--- config.mk ---
export PLATFORM = asap7
export DESIGN_NAME = perif_uart_tx
export DESIGN_NICKNAME = d
export VERILOG_FILES = /design/src/rtl/perif_pkg.sv /design/src/rtl/sync_fifo.sv /design/src/rtl/perif_uart_tx.sv
export SDC_FILE = /design/constraint.sdc
export NUM_CORES = 1
export LEC_CHECK = 0
export BUFFER_PORTS_ARGS = -buffer_cell BUFx2_ASAP7_75t_R
export CAP_MARGIN = 20
export CORE_MARGIN = 2.5
export CORE_UTILIZATION = 59
export CORNER = BC
export DETAILED_ROUTE_END_ITERATION = 6
export PLACE_DENSITY = 0.91
export REMOVE_ABC_BUFFERS = 1
export SYNTH_ARGS = -nofsm -noshare
export SYNTH_HDL_FRONTEND = slang
export SYNTH_SLANG_ARGS = --single-unit
--- constraint.sdc ---
# times in ps, capacitances in fF
create_clock -name clock -period 478 [get_ports clock]
set_input_delay 0 -clock clock [delete_from_list [all_inputs] [get_ports clock]]
set_output_delay 0 -clock clock [all_outputs]
set_load 0.5 [all_outputs]
--- src/rtl/perif_pkg.sv ---
// Shared definitions for the PERIF-region UART transmitter.
//
// Contents:
//   - register offsets selected by address[4:3]
//   - STATUS and CTRL bit positions
//   - transmit FSM state encoding (IDLE must stay 0)
//   - baud divisor width and a helper that maps a divisor of 0 to 1
package perif_pkg;

  // Register offsets as seen on address[4:3]
  localparam logic [1:0] REG_TXDATA  = 2'd0;
  localparam logic [1:0] REG_STATUS  = 2'd1;
  localparam logic [1:0] REG_BAUDDIV = 2'd2;
  localparam logic [1:0] REG_CTRL    = 2'd3;

  // STATUS bit positions
  localparam int STAT_BUSY     = 0;
  localparam int STAT_FULL     = 1;
  localparam int STAT_EMPTY    = 2;
  localparam int STAT_COUNT_LO = 3;
  localparam int STAT_COUNT_W  = 3;
  localparam int STAT_OVF      = 6;

  // CTRL bit positions
  localparam int CTRL_TXEN  = 0;
  localparam int CTRL_IRQEN = 1;

  // Width of the baud divisor register and baud counter
  localparam int DIV_W = 16;

  // Transmit FSM states
  typedef enum logic [1:0] {
    ST_IDLE  = 2'd0,
    ST_START = 2'd1,
    ST_DATA  = 2'd2,
    ST_STOP  = 2'd3
  } txState_e;

  // A programmed divisor of zero would give a zero-length bit, so it is
  // treated as one clock per bit.
  function automatic logic [DIV_W-1:0] effDiv(input logic [DIV_W-1:0] div);
    return (div == '0) ? DIV_W'(1) : div;
  endfunction

endpackage

--- src/rtl/sync_fifo.sv ---
// Small synchronous first-word-fall-through FIFO.
//
// Ports:
//   clock_i     system clock
//   reset_i     synchronous active-high reset, empties the FIFO
//   push_i      write pushData_i this edge (dropped when full and no pop)
//   pushData_i  data to store
//   pop_i       discard the head entry this edge (ignored when empty)
//   popData_o   current head entry, valid while empty_o is low
//   full_o      count_o == DEPTH
//   empty_o     count_o == 0
//   count_o     number of stored entries
//
// A push and a pop on the same edge are both honoured, including when
// the FIFO is full: the head is consumed while the new entry takes the
// freed slot.
module sync_fifo #(
  parameter int WIDTH = 8,
  parameter int DEPTH = 4
) (
  input  logic                     clock_i,
  input  logic                     reset_i,
  input  logic                     push_i,
  input  logic [WIDTH-1:0]         pushData_i,
  input  logic                     pop_i,
  output logic [WIDTH-1:0]         popData_o,
  output logic                     full_o,
  output logic                     empty_o,
  output logic [$clog2(DEPTH):0]   count_o
);

  localparam int PTR_W = $clog2(DEPTH);
  localparam int CNT_W = PTR_W + 1;

  logic [WIDTH-1:0] mem_q [DEPTH];
  logic [PTR_W-1:0] wrPtr_q, wrPtr_d;
  logic [PTR_W-1:0] rdPtr_q, rdPtr_d;
  logic [CNT_W-1:0] count_q, count_d;
  logic             doPush;
  logic             doPop;

  assign full_o    = (count_q == CNT_W'(DEPTH));
  assign empty_o   = (count_q == '0);
  assign count_o   = count_q;
  assign popData_o = mem_q[rdPtr_q];

  // Work out which requests actually take effect this edge and the
  // resulting pointer/count values. Pointers wrap naturally because
  // DEPTH is a power of two.
  always_comb begin
    doPop   = pop_i && !empty_o;
    doPush  = push_i && (!full_o || doPop);
    wrPtr_d = wrPtr_q;
    rdPtr_d = rdPtr_q;
    count_d = count_q;
    if (doPush) begin
      wrPtr_d = wrPtr_q + 1'b1;
    end
    if (doPop) begin
      rdPtr_d = rdPtr_q + 1'b1;
    end
    case ({doPush, doPop})
      2'b10:   count_d = count_q + 1'b1;
      2'b01:   count_d = count_q - 1'b1;
      default: count_d = count_q;
    endcase
  end

  // Pointer and occupancy registers
  always_ff @(posedge clock_i) begin
    if (reset_i) begin
      wrPtr_q <= '0;
      rdPtr_q <= '0;
      count_q <= '0;
    end else begin
      wrPtr_q <= wrPtr_d;
      rdPtr_q <= rdPtr_d;
      count_q <= count_d;
    end
  end

  // Storage array; contents need no reset since count gates visibility
  always_ff @(posedge clock_i) begin
    if (doPush) begin
      mem_q[wrPtr_q] <= pushData_i;
    end
  end

endmodule

--- src/rtl/perif_uart_tx.sv ---
// Memory-mapped UART transmitter (8N1, LSB first) in the PERIF region.
//
// Ports:
//   clock        system clock
//   reset        synchronous active-high reset
//   cs           peripheral select
//   address      byte address, bits [4:3] pick the register
//   write_en     1 = store, 0 = load (qualified by cs)
//   size         access size, not used by this block
//   data_in      store data
//   data_out     load data, zero when not reading
//   data_out_en  high while cs && !write_en
//   tx           serial output, idles high
//   tx_irq       registered interrupt: irq_en && FIFO empty && FSM idle
//
// Registers (address[4:3]):
//   0 TXDATA  (W)   push data_in[7:0], reads 0
//   1 STATUS  (R/W) {ovf, count[2:0], empty, full, busy}; write 1 to bit6 clears ovf
//   2 BAUDDIV (R/W) clock cycles per bit, 0 behaves as 1
//   3 CTRL    (R/W) {irq_en, tx_enable}
module perif_uart_tx
  import perif_pkg::*;
#(
  parameter int               FIFO_DEPTH = 4,
  parameter logic [DIV_W-1:0] DIV_RESET  = 16'd4,
  parameter int               DATA_W     = 64
) (
  input  logic              clock,
  input  logic              reset,
  input  logic              cs,
  input  logic [31:0]       address,
  input  logic              write_en,
  input  logic [1:0]        size,
  input  logic [DATA_W-1:0] data_in,
  output logic [DATA_W-1:0] data_out,
  output logic              data_out_en,
  output logic              tx,
  output logic              tx_irq
);

  localparam int CNT_W = $clog2(FIFO_DEPTH) + 1;

  // Bus decode
  logic [1:0] regSel;
  logic       wrStrobe;
  logic       rdStrobe;
  logic       pushReq;

  // FIFO interface
  logic             popReq;
  logic [7:0]       fifoHead;
  logic             fifoFull;
  logic             fifoEmpty;
  logic [CNT_W-1:0] fifoCount;

  // Register file
  logic [DIV_W-1:0] baudDiv_q, baudDiv_d;
  logic             txEn_q, txEn_d;
  logic             irqEn_q, irqEn_d;
  logic             overflow_q, overflow_d;

  // Transmit engine
  txState_e         state_q, state_d;
  logic [DIV_W-1:0] baudCnt_q, baudCnt_d;
  logic [DIV_W-1:0] bitDiv_q, bitDiv_d;
  logic [2:0]       bitCnt_q, bitCnt_d;
  logic [7:0]       shift_q, shift_d;
  logic             tx_q, tx_d;
  logic             irq_q, irq_d;
  logic             bitEnd;
  logic             busy;

  // Read data before the output enable gate
  logic [DATA_W-1:0] rdData;

  // Address bits outside [4:3], the access size and the upper store data
  // have no meaning for this block.
  logic unusedBits;
  assign unusedBits = ^{address[31:5], address[2:0], size, data_in[DATA_W-1:DIV_W]};

  assign regSel      = address[4:3];
  assign wrStrobe    = cs && write_en;
  assign rdStrobe    = cs && !write_en;
  assign pushReq     = wrStrobe && (regSel == REG_TXDATA);
  assign data_out_en = rdStrobe;
  assign busy        = (state_q != ST_IDLE);
  assign tx          = tx_q;
  assign tx_irq      = irq_q;

  sync_fifo #(
    .WIDTH (8),
    .DEPTH (FIFO_DEPTH)
  ) uFifo (
    .clock_i    (clock),
    .reset_i    (reset),
    .push_i     (pushReq),
    .pushData_i (data_in[7:0]),
    .pop_i      (popReq),
    .popData_o  (fifoHead),
    .full_o     (fifoFull),
    .empty_o    (fifoEmpty),
    .count_o    (fifoCount)
  );

  // Register writes. Overflow is raised only when a push is actually
  // refused, i.e. the FIFO is full and the transmitter is not popping on
  // the same edge. A clear and a refused push cannot collide because they
  // target different registers.
  always_comb begin
    baudDiv_d  = baudDiv_q;
    txEn_d     = txEn_q;
    irqEn_d    = irqEn_q;
    overflow_d = overflow_q;
    if (wrStrobe) begin
      case (regSel)
        REG_STATUS: begin
          if (data_in[STAT_OVF]) begin
            overflow_d = 1'b0;
          end
        end
        REG_BAUDDIV: baudDiv_d = data_in[DIV_W-1:0];
        REG_CTRL: begin
          txEn_d  = data_in[CTRL_TXEN];
          irqEn_d = data_in[CTRL_IRQEN];
        end
        default: ;
      endcase
    end
    if (pushReq && fifoFull && !popReq) begin
      overflow_d = 1'b1;
    end
  end

  // Register file state
  always_ff @(posedge clock) begin
    if (reset) begin
      baudDiv_q  <= DIV_RESET;
      txEn_q     <= 1'b1;
      irqEn_q    <= 1'b0;
      overflow_q <= 1'b0;
    end else begin
      baudDiv_q  <= baudDiv_d;
      txEn_q     <= txEn_d;
      irqEn_q    <= irqEn_d;
      overflow_q <= overflow_d;
    end
  end

  // Combinational read mux; loads always return a zero-extended word.
  always_comb begin
    rdData = '0;
    case (regSel)
      REG_STATUS: begin
        rdData[STAT_BUSY]                         = busy;
        rdData[STAT_FULL]                         = fifoFull;
        rdData[STAT_EMPTY]                        = fifoEmpty;
        rdData[STAT_COUNT_LO +: STAT_COUNT_W]     = STAT_COUNT_W'(fifoCount);
        rdData[STAT_OVF]                          = overflow_q;
      end
      REG_BAUDDIV: rdData[DIV_W-1:0] = baudDiv_q;
      REG_CTRL: begin
        rdData[CTRL_TXEN]  = txEn_q;
        rdData[CTRL_IRQEN] = irqEn_q;
      end
      default: rdData = '0;
    endcase
    data_out = rdStrobe ? rdData : '0;
  end

  // Transmit FSM next state. The divisor is captured into bitDiv at the
  // start of each frame so BAUDDIV writes during a frame only affect the
  // next one. tx_enable is only consulted in IDLE, so clearing it lets a
  // frame in progress run to its stop bit. Because leaving IDLE needs a
  // full cycle in IDLE, frames are always separated by one idle cycle.
  always_comb begin
    state_d   = state_q;
    baudCnt_d = baudCnt_q;
    bitDiv_d  = bitDiv_q;
    bitCnt_d  = bitCnt_q;
    shift_d   = shift_q;
    popReq    = 1'b0;
    bitEnd    = (baudCnt_q == (bitDiv_q - 16'd1));

    if (state_q != ST_IDLE) begin
      baudCnt_d = bitEnd ? '0 : (baudCnt_q + 16'd1);
    end

    case (state_q)
      ST_IDLE: begin
        if (txEn_q && !fifoEmpty) begin
          popReq    = 1'b1;
          shift_d   = fifoHead;
          bitDiv_d  = effDiv(baudDiv_q);
          bitCnt_d  = '0;
          baudCnt_d = '0;
          state_d   = ST_START;
        end
      end
      ST_START: begin
        if (bitEnd) begin
          bitCnt_d = '0;
          state_d  = ST_DATA;
        end
      end
      ST_DATA: begin
        if (bitEnd) begin
          shift_d = {1'b0, shift_q[7:1]};
          if (bitCnt_q == 3'd7) begin
            state_d = ST_STOP;
          end else begin
            bitCnt_d = bitCnt_q + 3'd1;
          end
        end
      end
      ST_STOP: begin
        if (bitEnd) begin
          state_d = ST_IDLE;
        end
      end
      default: state_d = ST_IDLE;
    endcase

    // The line level is registered from the next state so tx changes on
    // the same edge as the FSM and never glitches.
    case (state_d)
      ST_START: tx_d = 1'b0;
      ST_DATA:  tx_d = shift_d[0];
      default:  tx_d = 1'b1;
    endcase

    irq_d = irqEn_q && fifoEmpty && (state_q == ST_IDLE);
  end

  // Transmit engine state; reset aborts any frame and forces the line high
  always_ff @(posedge clock) begin
    if (reset) begin
      state_q   <= ST_IDLE;
      baudCnt_q <= '0;
      bitDiv_q  <= effDiv(DIV_RESET);
      bitCnt_q  <= '0;
      shift_q   <= '0;
      tx_q      <= 1'b1;
      irq_q     <= 1'b0;
    end else begin
      state_q   <= state_d;
      baudCnt_q <= baudCnt_d;
      bitDiv_q  <= bitDiv_d;
      bitCnt_q  <= bitCnt_d;
      shift_q   <= shift_d;
      tx_q      <= tx_d;
      irq_q     <= irq_d;
    end
  end

endmodule

After elaboration in Yosys (flattened, before gate mapping)
Memories as Yosys holds them, arrays and structs flattened. A register that Yosys moved wholly into a read port is not among the register bits.
Index checks and enable logic that the tools add are counted.
{"block": "classes", "muxes": 35, "reduce_logical": 32, "addsub": 7, "eq_ne": 17}
{"cell": "$mux 16", "count": 6}
{"cell": "$add 16x1->16 const B", "count": 1}
{"cell": "$eq 16x16->1", "count": 1}
{"cell": "$logic_not 16->1", "count": 1}
{"cell": "$mux 8", "count": 2}
{"cell": "$pmux 8 s2", "count": 1}
{"cell": "$sub 16x1->16 const B", "count": 1}
{"cell": "$mux 2", "count": 7}
{"cell": "$eq 2x2->1 const B", "count": 6}
{"cell": "$mux 3", "count": 4}
{"cell": "$reduce_bool 2->1", "count": 6}
{"cell": "$logic_and 1x1->1", "count": 10}
{"cell": "$pmux 5 s2", "count": 1}
{"cell": "$mux 9", "count": 1}
{"cell": "$pmux 3 s3", "count": 1}
{"cell": "$eq 2x1->1 const B", "count": 4}
{"cell": "$mux 1", "count": 8}
{"cell": "$ne 2x2->1 const B", "count": 4}
{"cell": "$pmux 2 s4", "count": 1}
{"cell": "$add 3x1->3 const B", "count": 2}
{"cell": "$eq 3x3->1 const B", "count": 2}
{"cell": "$pmux 2 s3", "count": 1}
{"cell": "$pmux 3 s2", "count": 1}
{"cell": "$reduce_and 2->1", "count": 3}
{"cell": "10 further kinds", "count": 16}
{"block": "word_totals", "in_bits": 102, "ram_bits": 32, "output_inout_bits": 67, "regBits": 73, "memories": 1}
{"memory": "uFifo.mem_q", "depth": 4, "width": 8, "rd": 1, "rd_ports_with_merged_regs": 1, "write_ports": 1, "line_no": "sync_fifo.sv:35", "rtl": "logic [WIDTH-1:0] mem_q [DEPTH];"}

Logic depth before layout (Yosys ltp)
Gate-level depths: netlist of the first run.
{"block": "depth", "word_depth": 10, "mapped_depth": 11, "ltp_nobuf": 8}

By module
A second synthesis of the first run with hierarchy kept.
{"block": "unflattened", "hier_cells": 722, "hier_area_um2": 88.865}
{"mod": "perif_uart_tx", "instances": 1, "cells_each": 491, "area_per_inst_um2": 59.749}
{"mod": "sync_fifo", "instances": 1, "cells_each": 231, "area_per_inst_um2": 29.116}

Worst setup path after synthesis of the first run
Ideal clock, no wire load.
{"block": "synth_path", "path_kind": "flip-flop to flip-flop", "from": "reg bitDiv_q[5]", "to": "reg baudCnt_q[11]", "period_less_slack_ps": 288.2, "arrival_ps": 282.0, "required_ps": 471.8, "setup_ps": 6.2, "path_slack_ps": 189.8, "path_stages_with_launch": 12, "cell_sequence": "DFFHQNx1 BUFx6f AND3x1 BUFx6f AND4x2 XNOR2x2 AO221x1 OR4x1 OA21x2 OA21x2 BUFx6f AND2x2"}
{"block": "synth_via", "elab_chain_len": 6}
{"item": "from (decl)", "line_no": "perif_uart_tx.sv:65", "rtl": "logic [DIV_W-1:0] bitDiv_q, bitDiv_d;"}
{"item": "from (signal assigned)", "line_no": "perif_uart_tx.sv:239", "rtl": "bitDiv_q <= effDiv(DIV_RESET);"}
{"item": "from (signal assigned)", "line_no": "perif_uart_tx.sv:247", "rtl": "bitDiv_q <= bitDiv_d;"}
{"item": "$sub 16x1->16 (*)", "line_no": "perif_uart_tx.sv:182", "rtl": "bitEnd = (baudCnt_q == (bitDiv_q - 16'd1));"}
{"item": "$eq 16x16->1 (*)", "line_no": "perif_uart_tx.sv:182"}
{"item": "$mux 16 (*)", "line_no": "perif_uart_tx.sv:185", "rtl": "baudCnt_d = bitEnd ? '0 : (baudCnt_q + 16'd1);"}
{"item": "$mux 16 (*)", "line_no": "perif_uart_tx.sv:184", "rtl": "if (state_q != ST_IDLE) begin"}
{"item": "$mux 16", "line_no": "perif_uart_tx.sv:190", "rtl": "if (txEn_q && !fifoEmpty) begin"}
{"item": "$mux 16 (*)", "line_no": "perif_uart_tx.sv:188", "rtl": "case (state_q)"}
{"item": "to (signal assigned)", "line_no": "perif_uart_tx.sv:246", "rtl": "baudCnt_q <= baudCnt_d;"}
{"item": "to (decl)", "line_no": "perif_uart_tx.sv:64", "rtl": "logic [DIV_W-1:0] baudCnt_q, baudCnt_d;"}
Every way passes the cells marked *; elsewhere a longest branch is shown, timed or not.
A chain may end at the register's enable or synchronous reset.

Final worst setup path of the first run
{"block": "layout_path", "from": "reg bitDiv_q[1]", "to": "reg shift_q[3]"}
{"block": "layout_via", "elab_chain_len": 4}
{"item": "$sub 16x1->16", "line_no": "perif_uart_tx.sv:182"}
{"item": "$eq 16x16->1", "line_no": "perif_uart_tx.sv:182"}
{"item": "$ne 2x2->1 (no source line)"}
{"item": "$reduce_and 3->1 (no source line)"}
{"item": "to (signal assigned)", "line_no": "perif_uart_tx.sv:249", "rtl": "shift_q <= shift_d;"}
{"item": "to (decl)", "line_no": "perif_uart_tx.sv:67", "rtl": "logic [7:0] shift_q, shift_d;"}
No other way between the ends.

==> results of run 1 <==
[cells in the mapped netlist, drive strengths merged]
cell,number,area share [%]
OAI21,11,1.5
OR3,26,2.6
NOR3,4,0.73
AND4,12,1.4
AO31,2,0.53
XOR2,13,2.4
AO32,3,0.40
AO221,3,0.50
NAND3,3,0.55
AO22,3,0.45
DFFHQN,107,36
XNOR2,10,1.8
TIELO,1,0.050
AND2,41,4.1
NAND2,88,8.8
OR5,6,0.80
INV,56,2.8
NOR2,12,1.2
AND5,7,1.1
OAI22,10,1.7
AND3,34,3.4
OR4,7,0.82
AOI21,7,0.93
OA31,2,0.50
BUF,87,7.7
AO21,38,3.8
OA21,55,6.4
OA211,36,4.8
OR2,20,2.0
AOI211,2,0.40
[layer usage]
layer | GRT usage [%] | routed length (um) | part of all wire (%)
M2 | 15.4 | 627 | 34
M7 | 0 | 0 | 0
M4 | 2.50 | 211 | 12
M3 | 15.4 | 929 | 51
M5 | 2.20 | 65 | 3.5
M6 | 0 | 0 | 0
[critical path: stages, from the launching register on]
cell and delay [ps]:
DFFHQNx1 63, AND5x2 51, AND4x2 39, AND4x2 31, NOR3x1 15, OR3x1 22, OR5x1 68, OAI22x1 19
OA21x2 20
[power by group through the flow]
| stage | Clock (uW) | Combinational, uW | Sequential [uW] |
|---|---|---|---|
| 6_report | 229 | 567 | 527 |
| 3_5_place_dp | 0 | 545 | 540 |
| 3_3_place_gp | 0 | 535 | 538 |
| 2_1_floorplan | 0 | 506 | 529 |
| 5_1_grt | 240 | 588 | 531 |
| 4_1_cts | 229 | 560 | 525 |
[sequential cells by signal (all words and copies together) (netlist names), named ones only]
signal         count
irqEn_q            1
overflow_q         1
txEn_q             1
uFifo.mem_q       32
baudCnt_q         16
tx                 1
uFifo.rdPtr_q      2
bitDiv_q          16
bitCnt_q           3
shift_q            8
uFifo.count_o      3
state_q            2
baudDiv_q         16
uFifo.wrPtr_q      2
tx_irq             1
[cell families after synthesis]
family	after synthesis
buffers and inverters	143
xor gates and xnor gates	23
other	1
and+or+nand+nor	260
DFF	107
AOI/OAI and AO/OA	172
[per-stage QoR]
step	std cells	instance area (um^2)
after floorplan	666	82.7
after global placement	795	88.3
after detailed placement	797	88.7
after CTS	880	96.4
after global routing	881	96.5
final	881	96.5
[path summary, 6_finish.rpt]
kind,startpoint,end,depth (start not counted)
setup / recovery,bitDiv_q[1],shift_q[3],8
hold / removal,data_in[5],uFifo.mem_q[1][5],5
setup reg to reg,bitDiv_q[1],shift_q[3],8
hold reg to reg,irqEn_q,tx_irq,2
[cell type report]
cell class	instances	share of cell area, %
tie	48	2.18
sequential	107	32.3
timing repair buffer	111	8.73
inverter	56	2.54
multi-input combinational	455	48.6
clock inverter	4	1.21
tap	88	2.66
clock buffer	12	1.72
==> results.ini, run 1 <==
[place]
dpl.hpwl_um = 1290
io_buffers = 40
dp_slack_ps = 140
gp_congestion = 0.533

[floorplanning]
die_x_um = 17.2
core-area_um2 = 144
die_h_um = 17.2
rows = 44
start_util_pct = 60.8
ioPinCount = 169
die_area_um2 = 295

[final_layout]
final_util_pct = 67.2
mostFrequentLayoutCells = BUFx2 (109), DFFHQNx1 (107), NAND2x1 (88), INVx1 (56), OA21x2 (55)
mostFrequentLayoutCell = BUFx2
multi_input_area_um2 = 46.9
diodes = 0
final_nets = 890
register_area_um2 = 31.2
synthToLayoutAreaGrowth_pct = 10.5
drive_gt1_share_pct = 39.0
nFillCells = 649

[sta]
slew_headroom_pct = 38.2
rsz0062_at_grt = no
worst_pin_slew_ps = 198
fmax_ghz = 2.92
fin_skew_ps = 4.91
timing.final.crit_share_pct = 71.7
hold_slack_ps = 1.76
finalHoldViolCount = 0
fin_tns_setup_ps = 0
fin_crit_ps = 343
finalSetupViolCount = 0
setup_ws_ps = 135
slew_viol_final = 0

[global_route]
grt_pass1_vias = 5940
grt.overflow.total = 0
grt.total_usage_pct = 7.35
grt_first_pass_wirelength_um = 2920
grt_max_degree = 48

[outcome]
status = complete, no violations

[pwr]
peakVddDrop_mv = 5.18
power.density_mw_per_mm2 = 13700
p_comb_share_pct = 42.8
leakagePower_uw = 0.0614
switching_power_uw = 473
clkPwrFrac_pct = 17.3
total_power_uw = 1320
switching_share_pct = 35.8
power.internal_uw = 850
pwr-share-seq_pct = 39.8

[synthesis]
ys_ff_latch = 107
synth_compound_area_share_pct = 21.9
synth_xor_area_share_pct = 4.22
yosys_warnings = 1
syn_inst = 706
synth_comb_area_leader = simple AND/OR/NAND/NOR gates
synth_cell_types = 36
yosys.area_share.simple_pct = 27.6
synthAdderAreaFrac_pct = 0
syn_avg_cell_area_um2 = 0.124
syn_area_um2 = 87.3
synth_seq_area_share_pct = 35.7

[clocking]
clock_tree.buffer_depth = 2
clk_latency_ps = 53
cts_max_level = 3
clk_pin_slew_ps = 26
cts_tree = built
cts-resized-gates = 0
clock-root-buffer = BUFx4
post-cts-setup-buffers = 0
cts_sinks = 107
postCtsHoldBufs = 67
cts_buffers = 9

[critical_path]
critPathCaptureType = flop
crit_required_ps = 522
path_max_fanout = 14
rrSetupSlack_ps = 135
critical_path_arrival_ps = 387
crit_type = flop to flop
cp-start-kind = flop

[route]
drc_errors = 0
drtIter0Drc = 232
routedWlPerCell_um = 2.08
routed_wl_um = 1830
ant_nets = 0
viasPerCell = 7.16
firstDrtPassIters = 4
vias = 6305

[hold_path]
hold_path_class = input port to flop

[run]
cap_violations = 0

No activity file was read; power rests on OpenSTA's default activity.
==> inputs of run 2 (changes only) <==
--- a/config.mk
+++ b/config.mk
@@ -8,10 +8,10 @@
 export BUFFER_PORTS_ARGS = -buffer_cell BUFx2_ASAP7_75t_R
 export CAP_MARGIN = 20
 export CORE_MARGIN = 2.5
-export CORE_UTILIZATION = 59
+export CORE_UTILIZATION = 50
 export CORNER = BC
 export DETAILED_ROUTE_END_ITERATION = 6
-export PLACE_DENSITY = 0.91
+export PLACE_DENSITY = 0.82
 export REMOVE_ABC_BUFFERS = 1
 export SYNTH_ARGS = -nofsm -noshare
 export SYNTH_HDL_FRONTEND = slang
==> constraint.sdc (replaced) <==
# times in ps, capacitances in fF
create_clock -name clock -period 310 [get_ports clock]
set_input_delay 0 -clock clock [delete_from_list [all_inputs] [get_ports clock]]
set_output_delay 0 -clock clock [all_outputs]
set_load 0.5 [all_outputs]
==> run 2 against run 1 <==
  * Clock power up 29%
  * First-iteration DRC count down 28%
  * Highest routed layer unchanged
  * Clock skew is 0.64 ps lower
  * Worst setup slack got worse by 120 ps
  * Worst hold slack gained 0.62 ps
  * Cell count is 1.8% higher
==> results.ini, run 2 (synthesis gave the netlist of run 1 again) <==
[outcome]
status = complete, no violations

[final_layout]
register_area_um2 = 31.2
final_nets = 899
diodes = 0
largest_register_ffs = 32
mostFrequentLayoutCell = DFFHQNx1
largest-register = uFifo.mem_q
mostFrequentLayoutCells = DFFHQNx1 (107), BUFx2 (104), NAND2x1 (88), INVx1 (56), OA21x2 (55)
drive_gt1_share_pct = 39.6
final_util_pct = 56.5
multi_input_area_um2 = 46.9
synthToLayoutAreaGrowth_pct = 10.5
nFillCells = 815

[sta]
rsz0062_at_grt = no
fin_skew_ps = 4.27
setup_ws_ps = 12.6
slew_headroom_pct = 63.4
fin_crit_ps = 297
worst_pin_slew_ps = 117
hold_slack_ps = 2.38
slew_viol_final = 0
finalSetupViolCount = 0
fmax_ghz = 3.36
timing.final.crit_share_pct = 95.9
finalHoldViolCount = 0

[global_route]
grt_first_pass_wirelength_um = 2830
grt_pass1_vias = 5888
grt.total_usage_pct = 6.49
grt_max_degree = 52
grt.overflow.total = 0

[route]
dr_wl_m3_um = 930
vias = 6304
wl_m2_um = 635
top_layer_used = M5
routedWlPerCell_um = 2.01
drc_errors = 0
ant_nets = 0
wl_m4_um = 185
routed_wl_um = 1810
firstDrtPassIters = 4
drtIter0Drc = 166
viasPerCell = 7.03

[clocking]
post-cts-setup-buffers = 0
postCtsHoldBufs = 64
clk_latency_ps = 51
cts_max_level = 3
clk_pin_slew_ps = 25
clock_tree.buffer_depth = 2
clock-root-buffer = BUFx4
cts_tree = built
cts_sinks = 107
cts-resized-gates = 0
cts_buffers = 9

[critical_path]
critPathCaptureType = flop
ff2ff_path_depth = 8
endpoint = baudCnt_q[11]
reg2reg_to = baudCnt_q[11]
max_stage_delay_ps = 44
crit_top_cell = OA21x2
cpMaxStageDelayCell = DFFHQNx1
rrSetupSlack_ps = 13
crit_cells = 8
path_delay_family = simple AND/OR/NAND/NOR gates
r2r-start = bitDiv_q[4]
setup.worst_path.start = bitDiv_q[4]
critical_path_arrival_ps = 349
cp-start-kind = flop
critPathBufInv = 0
crit_type = flop to flop
crit_chain = AND5x2 -> AND4x2 -> XNOR2x2 -> AO221x1 -> OR4x1 -> OA21x2 -> OA21x2 -> AND2x2
crit_required_ps = 361
path_max_fanout = 11

[run]
cap_violations = 0

[floorplanning]
die_x_um = 18.2
rows = 48
ioPinCount = 169
core-area_um2 = 171
die_h_um = 18.2
start_util_pct = 51.2
die_area_um2 = 332

[place]
dpl.hpwl_um = 1330
dp_slack_ps = 12.9
gp_congestion = 0.543
io_buffers = 40

[pwr]
peakVddDrop_mv = 6.06
leakagePower_uw = 0.0618
power.density_mw_per_mm2 = 20800

[hold_path]
hold_path_class = input port to flop

run 2: metrics by stage:
stage	std cells	total power [uW]	area [um^2]	TNS, ps
2_1_floorplan	666	1600	82.7	-1325
3_3_place_gp	818	1690	89.8	0
3_5_place_dp	818	1710	89.8	0
4_1_cts	897	2000	96.5	0
5_1_grt	897	2070	96.5	0
6_report	897	2010	96.5	0
run 2: final cells by class:
class                           count  share of cell area [%]
Tap cell                           96                    2.90
Clock buffer                       10                    1.19
Timing Repair Buffer              120                    9.30
Inverter                           56                    2.54
Clock inverter                      5                   0.966
Multi-Input combinational cell    455                    48.6
Sequential cell                   107                    32.3
Tie cell                           48                    2.17
run 2: report_power, final:
part	switching, uW	internal [uW]
clock network	190	106
registers	99.2	690
logic	435	491
total	724	1290
run 2: worst min-delay path by stage:
stage / depth (start not counted) / from / end / slack, ps
finish: 5 / data_in[3] / uFifo.mem_q[3][3] / 2
global route: 5 / data_in[13] / baudDiv_q[13] / 0.5
CTS: 5 / data_in[5] / uFifo.mem_q[3][5] / 2
detailed placement: 3 / data_in[0] / txEn_q / 23
global placement: 2 / reset / baudCnt_q[15] / 22
floorplan: 1 / reset / baudCnt_q[15] / -5
run 2: worst min-delay path, cell delays in order:
cell    delay (ps)
BUFx2           10
BUFx2           12
BUFx2           12
BUFx2           16
OA21x2          17
run 2: layer usage:
metal | global-route usage (%) | vias up
M7 | 0 | -
M6 | 0 | 0
M5 | 1.48 | 0
M4 | 2.45 | 67
M3 | 14.3 | 383
M2 | 13.0 | 3361
M1 | - | 2493
==> inputs of run 3 (changes only) <==
--- a/config.mk
+++ b/config.mk
@@ -8,10 +8,10 @@
 export BUFFER_PORTS_ARGS = -buffer_cell BUFx2_ASAP7_75t_R
 export CAP_MARGIN = 20
 export CORE_MARGIN = 2.5
-export CORE_UTILIZATION = 50
+export CORE_UTILIZATION = 55
 export CORNER = BC
 export DETAILED_ROUTE_END_ITERATION = 6
-export PLACE_DENSITY = 0.82
+export PLACE_DENSITY = 0.86
 export REMOVE_ABC_BUFFERS = 1
 export SYNTH_ARGS = -nofsm -noshare
 export SYNTH_HDL_FRONTEND = slang
==> constraint.sdc (replaced) <==
# times in ps, capacitances in fF
create_clock -name clock -period 340 [get_ports clock]
set_input_delay 0 -clock clock [delete_from_list [all_inputs] [get_ports clock]]
set_output_delay 0 -clock clock [all_outputs]
set_load 0.5 [all_outputs]
==> run 3 against run 2 <==
  * Clock skew increased by 0.31 ps
  * Worst setup slack improved by 21 ps
  * Core utilization is 6.4 points higher
  * Worst hold slack worse by 0.37 ps
  * First-iteration DRC count decreased by 17%
  * Sequential power shrank 7.9%
  * Wire length rose by 1.1%
  * Cell count decreased by 1.6%
  * Sequential share of layout area is 0.26 points higher
  * Register-to-register slack improved by 21 ps
  * Non-clock buffer count decreased by 9
  * Die area decreased by 6.6%
  * Critical path type unchanged
  * Critical endpoint unchanged
  * Largest power group unchanged
  * Highest routed layer unchanged
==> results.ini, run 3 (synthesis gave the netlist of run 1 again) <==
[outcome]
status = complete, no violations

[global_route]
grt.total_usage_pct = 6.98
grt_first_pass_wirelength_um = 2840
grt_max_degree = 59
grt.overflow.total = 0
grt_pass1_vias = 5737

[critical_path]
path_max_fanout = 11
cpMaxStageDelayCell = DFFHQNx1
path_delay_family = simple AND/OR/NAND/NOR gates
critPathCaptureType = flop
ff2ff_path_depth = 8
critical_path_arrival_ps = 358
reg2reg_to = baudCnt_q[11]
cp-start-kind = flop
crit_chain = AND3x1 -> AND4x2 -> XNOR2x2 -> AO221x1 -> OR4x1 -> OA21x2 -> OA21x2 -> AND2x2
r2r-start = bitDiv_q[6]
critPathBufInv = 0
max_stage_delay_ps = 51
crit_type = flop to flop
crit_top_cell = OA21x2
rrSetupSlack_ps = 34
crit_required_ps = 391

[final_layout]
synthToLayoutAreaGrowth_pct = 9.65
mostFrequentLayoutCell = DFFHQNx1
multi_input_area_um2 = 46.9
drive_gt1_share_pct = 39.0
largest-register = uFifo.mem_q
nFillCells = 711
final_nets = 890
mostFrequentLayoutCells = DFFHQNx1 (107), BUFx2 (104), NAND2x1 (88), INVx1 (56), OA21x2 (55)
largest_register_ffs = 32
diodes = 0
final_area_um2 = 95.8
register_area_um2 = 31.2

[floorplanning]
start_util_pct = 57.4
die_area_um2 = 310
rows = 45
die_x_um = 17.6
core-area_um2 = 152
die_h_um = 17.6
ioPinCount = 169

[pwr]
leakagePower_uw = 0.0611
pwr-share-seq_pct = 39.7
p_comb_share_pct = 44.5
peakVddDrop_mv = 5.49
switching_share_pct = 36.5
power.density_mw_per_mm2 = 19100
clkPwrFrac_pct = 15.8
switching_power_uw = 667
power.internal_uw = 1160

[route]
routedWlPerCell_um = 2.07
ant_nets = 0
firstDrtPassIters = 4
viasPerCell = 7.09
vias = 6264
top_layer_used = M5
routed_wl_um = 1830
wl_m4_um = 208
wl_m2_um = 647
drtIter0Drc = 137
dr_wl_m3_um = 897
drc_errors = 0

[clocking]
cts-resized-gates = 0
clk_pin_slew_ps = 25
clock-root-buffer = BUFx4
cts_max_level = 3
clock_tree.buffer_depth = 2
cts_buffers = 9
clk_latency_ps = 53
cts_tree = built
cts_sinks = 107

[sta]
fin_tns_setup_ps = 0
fin_skew_ps = 4.58
rsz0062_at_grt = no
hold_slack_ps = 2.01
fmax_ghz = 3.26
slew_headroom_pct = 38.6
finalSetupViolCount = 0
finalHoldViolCount = 0
timing.final.crit_share_pct = 90.1
fin_crit_ps = 306
slew_viol_final = 0
worst_pin_slew_ps = 197

[place]
dpl_cell_area_um2 = 88.8
dpl.hpwl_um = 1310
gp_congestion = 0.552
io_buffers = 40

[hold_path]
min_to = uFifo.mem_q[2][5]
hold_path_class = input port to flop
min_from = data_in[5]
holdPathStages = 5

[run]
cap_violations = 0

## run 3: cell types whose count changed in the layout (fill, tap and decap cells not counted), sizes merged
| cell | change |
|---|---|
| BUF | -8 |
## run 3: worst max path at each step
stage | from | endpoint | depth (start not counted)
6_report | bitDiv_q[6] | baudCnt_q[11] | 8
3_3_place_gp | bitDiv_q[6] | baudCnt_q[11] | 8
2_1_floorplan | state_q[0] | uFifo.mem_q[3][0] | 6
3_5_place_dp | bitDiv_q[6] | baudCnt_q[7] | 8
5_1_grt | bitDiv_q[6] | baudCnt_q[11] | 8
4_1_cts | bitDiv_q[6] | baudCnt_q[11] | 8
## run 3: cell type report
type	instances	share of cell area, %
flip-flops and latches	107	32.6
tie cells	48	2.19
repair buffers	111	8.56
clock buffers	11	1.32
inverters	56	2.56
well taps	90	2.74
multi-input cells	455	49.0
clock inverters	5	1.05
## run 3: worst reg2reg max path, stage delays in order (launching register included)
cell and delay [ps]:
DFFHQNx1 51, AND3x1 40, AND4x2 39, XNOR2x2 29, AO221x1 29, OR4x1 35
OA21x2 29, OA21x2 32, AND2x2 22
## run 3: through the flow
stage | power [uW] | util [%] | setup slack [ps] | cells
floorplan | 1450 | - | -9.51 | 666
global placement | 1520 | 58.4 | 38.6 | 803
detailed placement | 1530 | 58.4 | 37.2 | 803
CTS | 1820 | 62.9 | 38.2 | 883
global route | 1880 | 62.9 | 26.5 | 883
finish | 1830 | 62.9 | 33.6 | 883
## run 3: layer usage
layer	vias to the layer above	GRT usage, %
M1	2476	-
M2	3325	14.8
M3	394	14.4
M4	69	2.40
M5	0	2.13
M6	0	0
M7	-	0
## run 3: timing repair
action | 4_1_cts | 5_1_grt
hold buffers | 64 | 0
endpoints found under the hold margin | 57 | 0
setup buffers | 0 | 0
## run 3: power by group through the flow
stage                     logic, uW  registers [uW]  clock network [uW]
final                           813             727                 290
after global routing            843             732                 303
after CTS                       804             726                 290
after detailed placement        786             746                   0
after global placement          775             744                   0
after floorplan                 711             743                   0
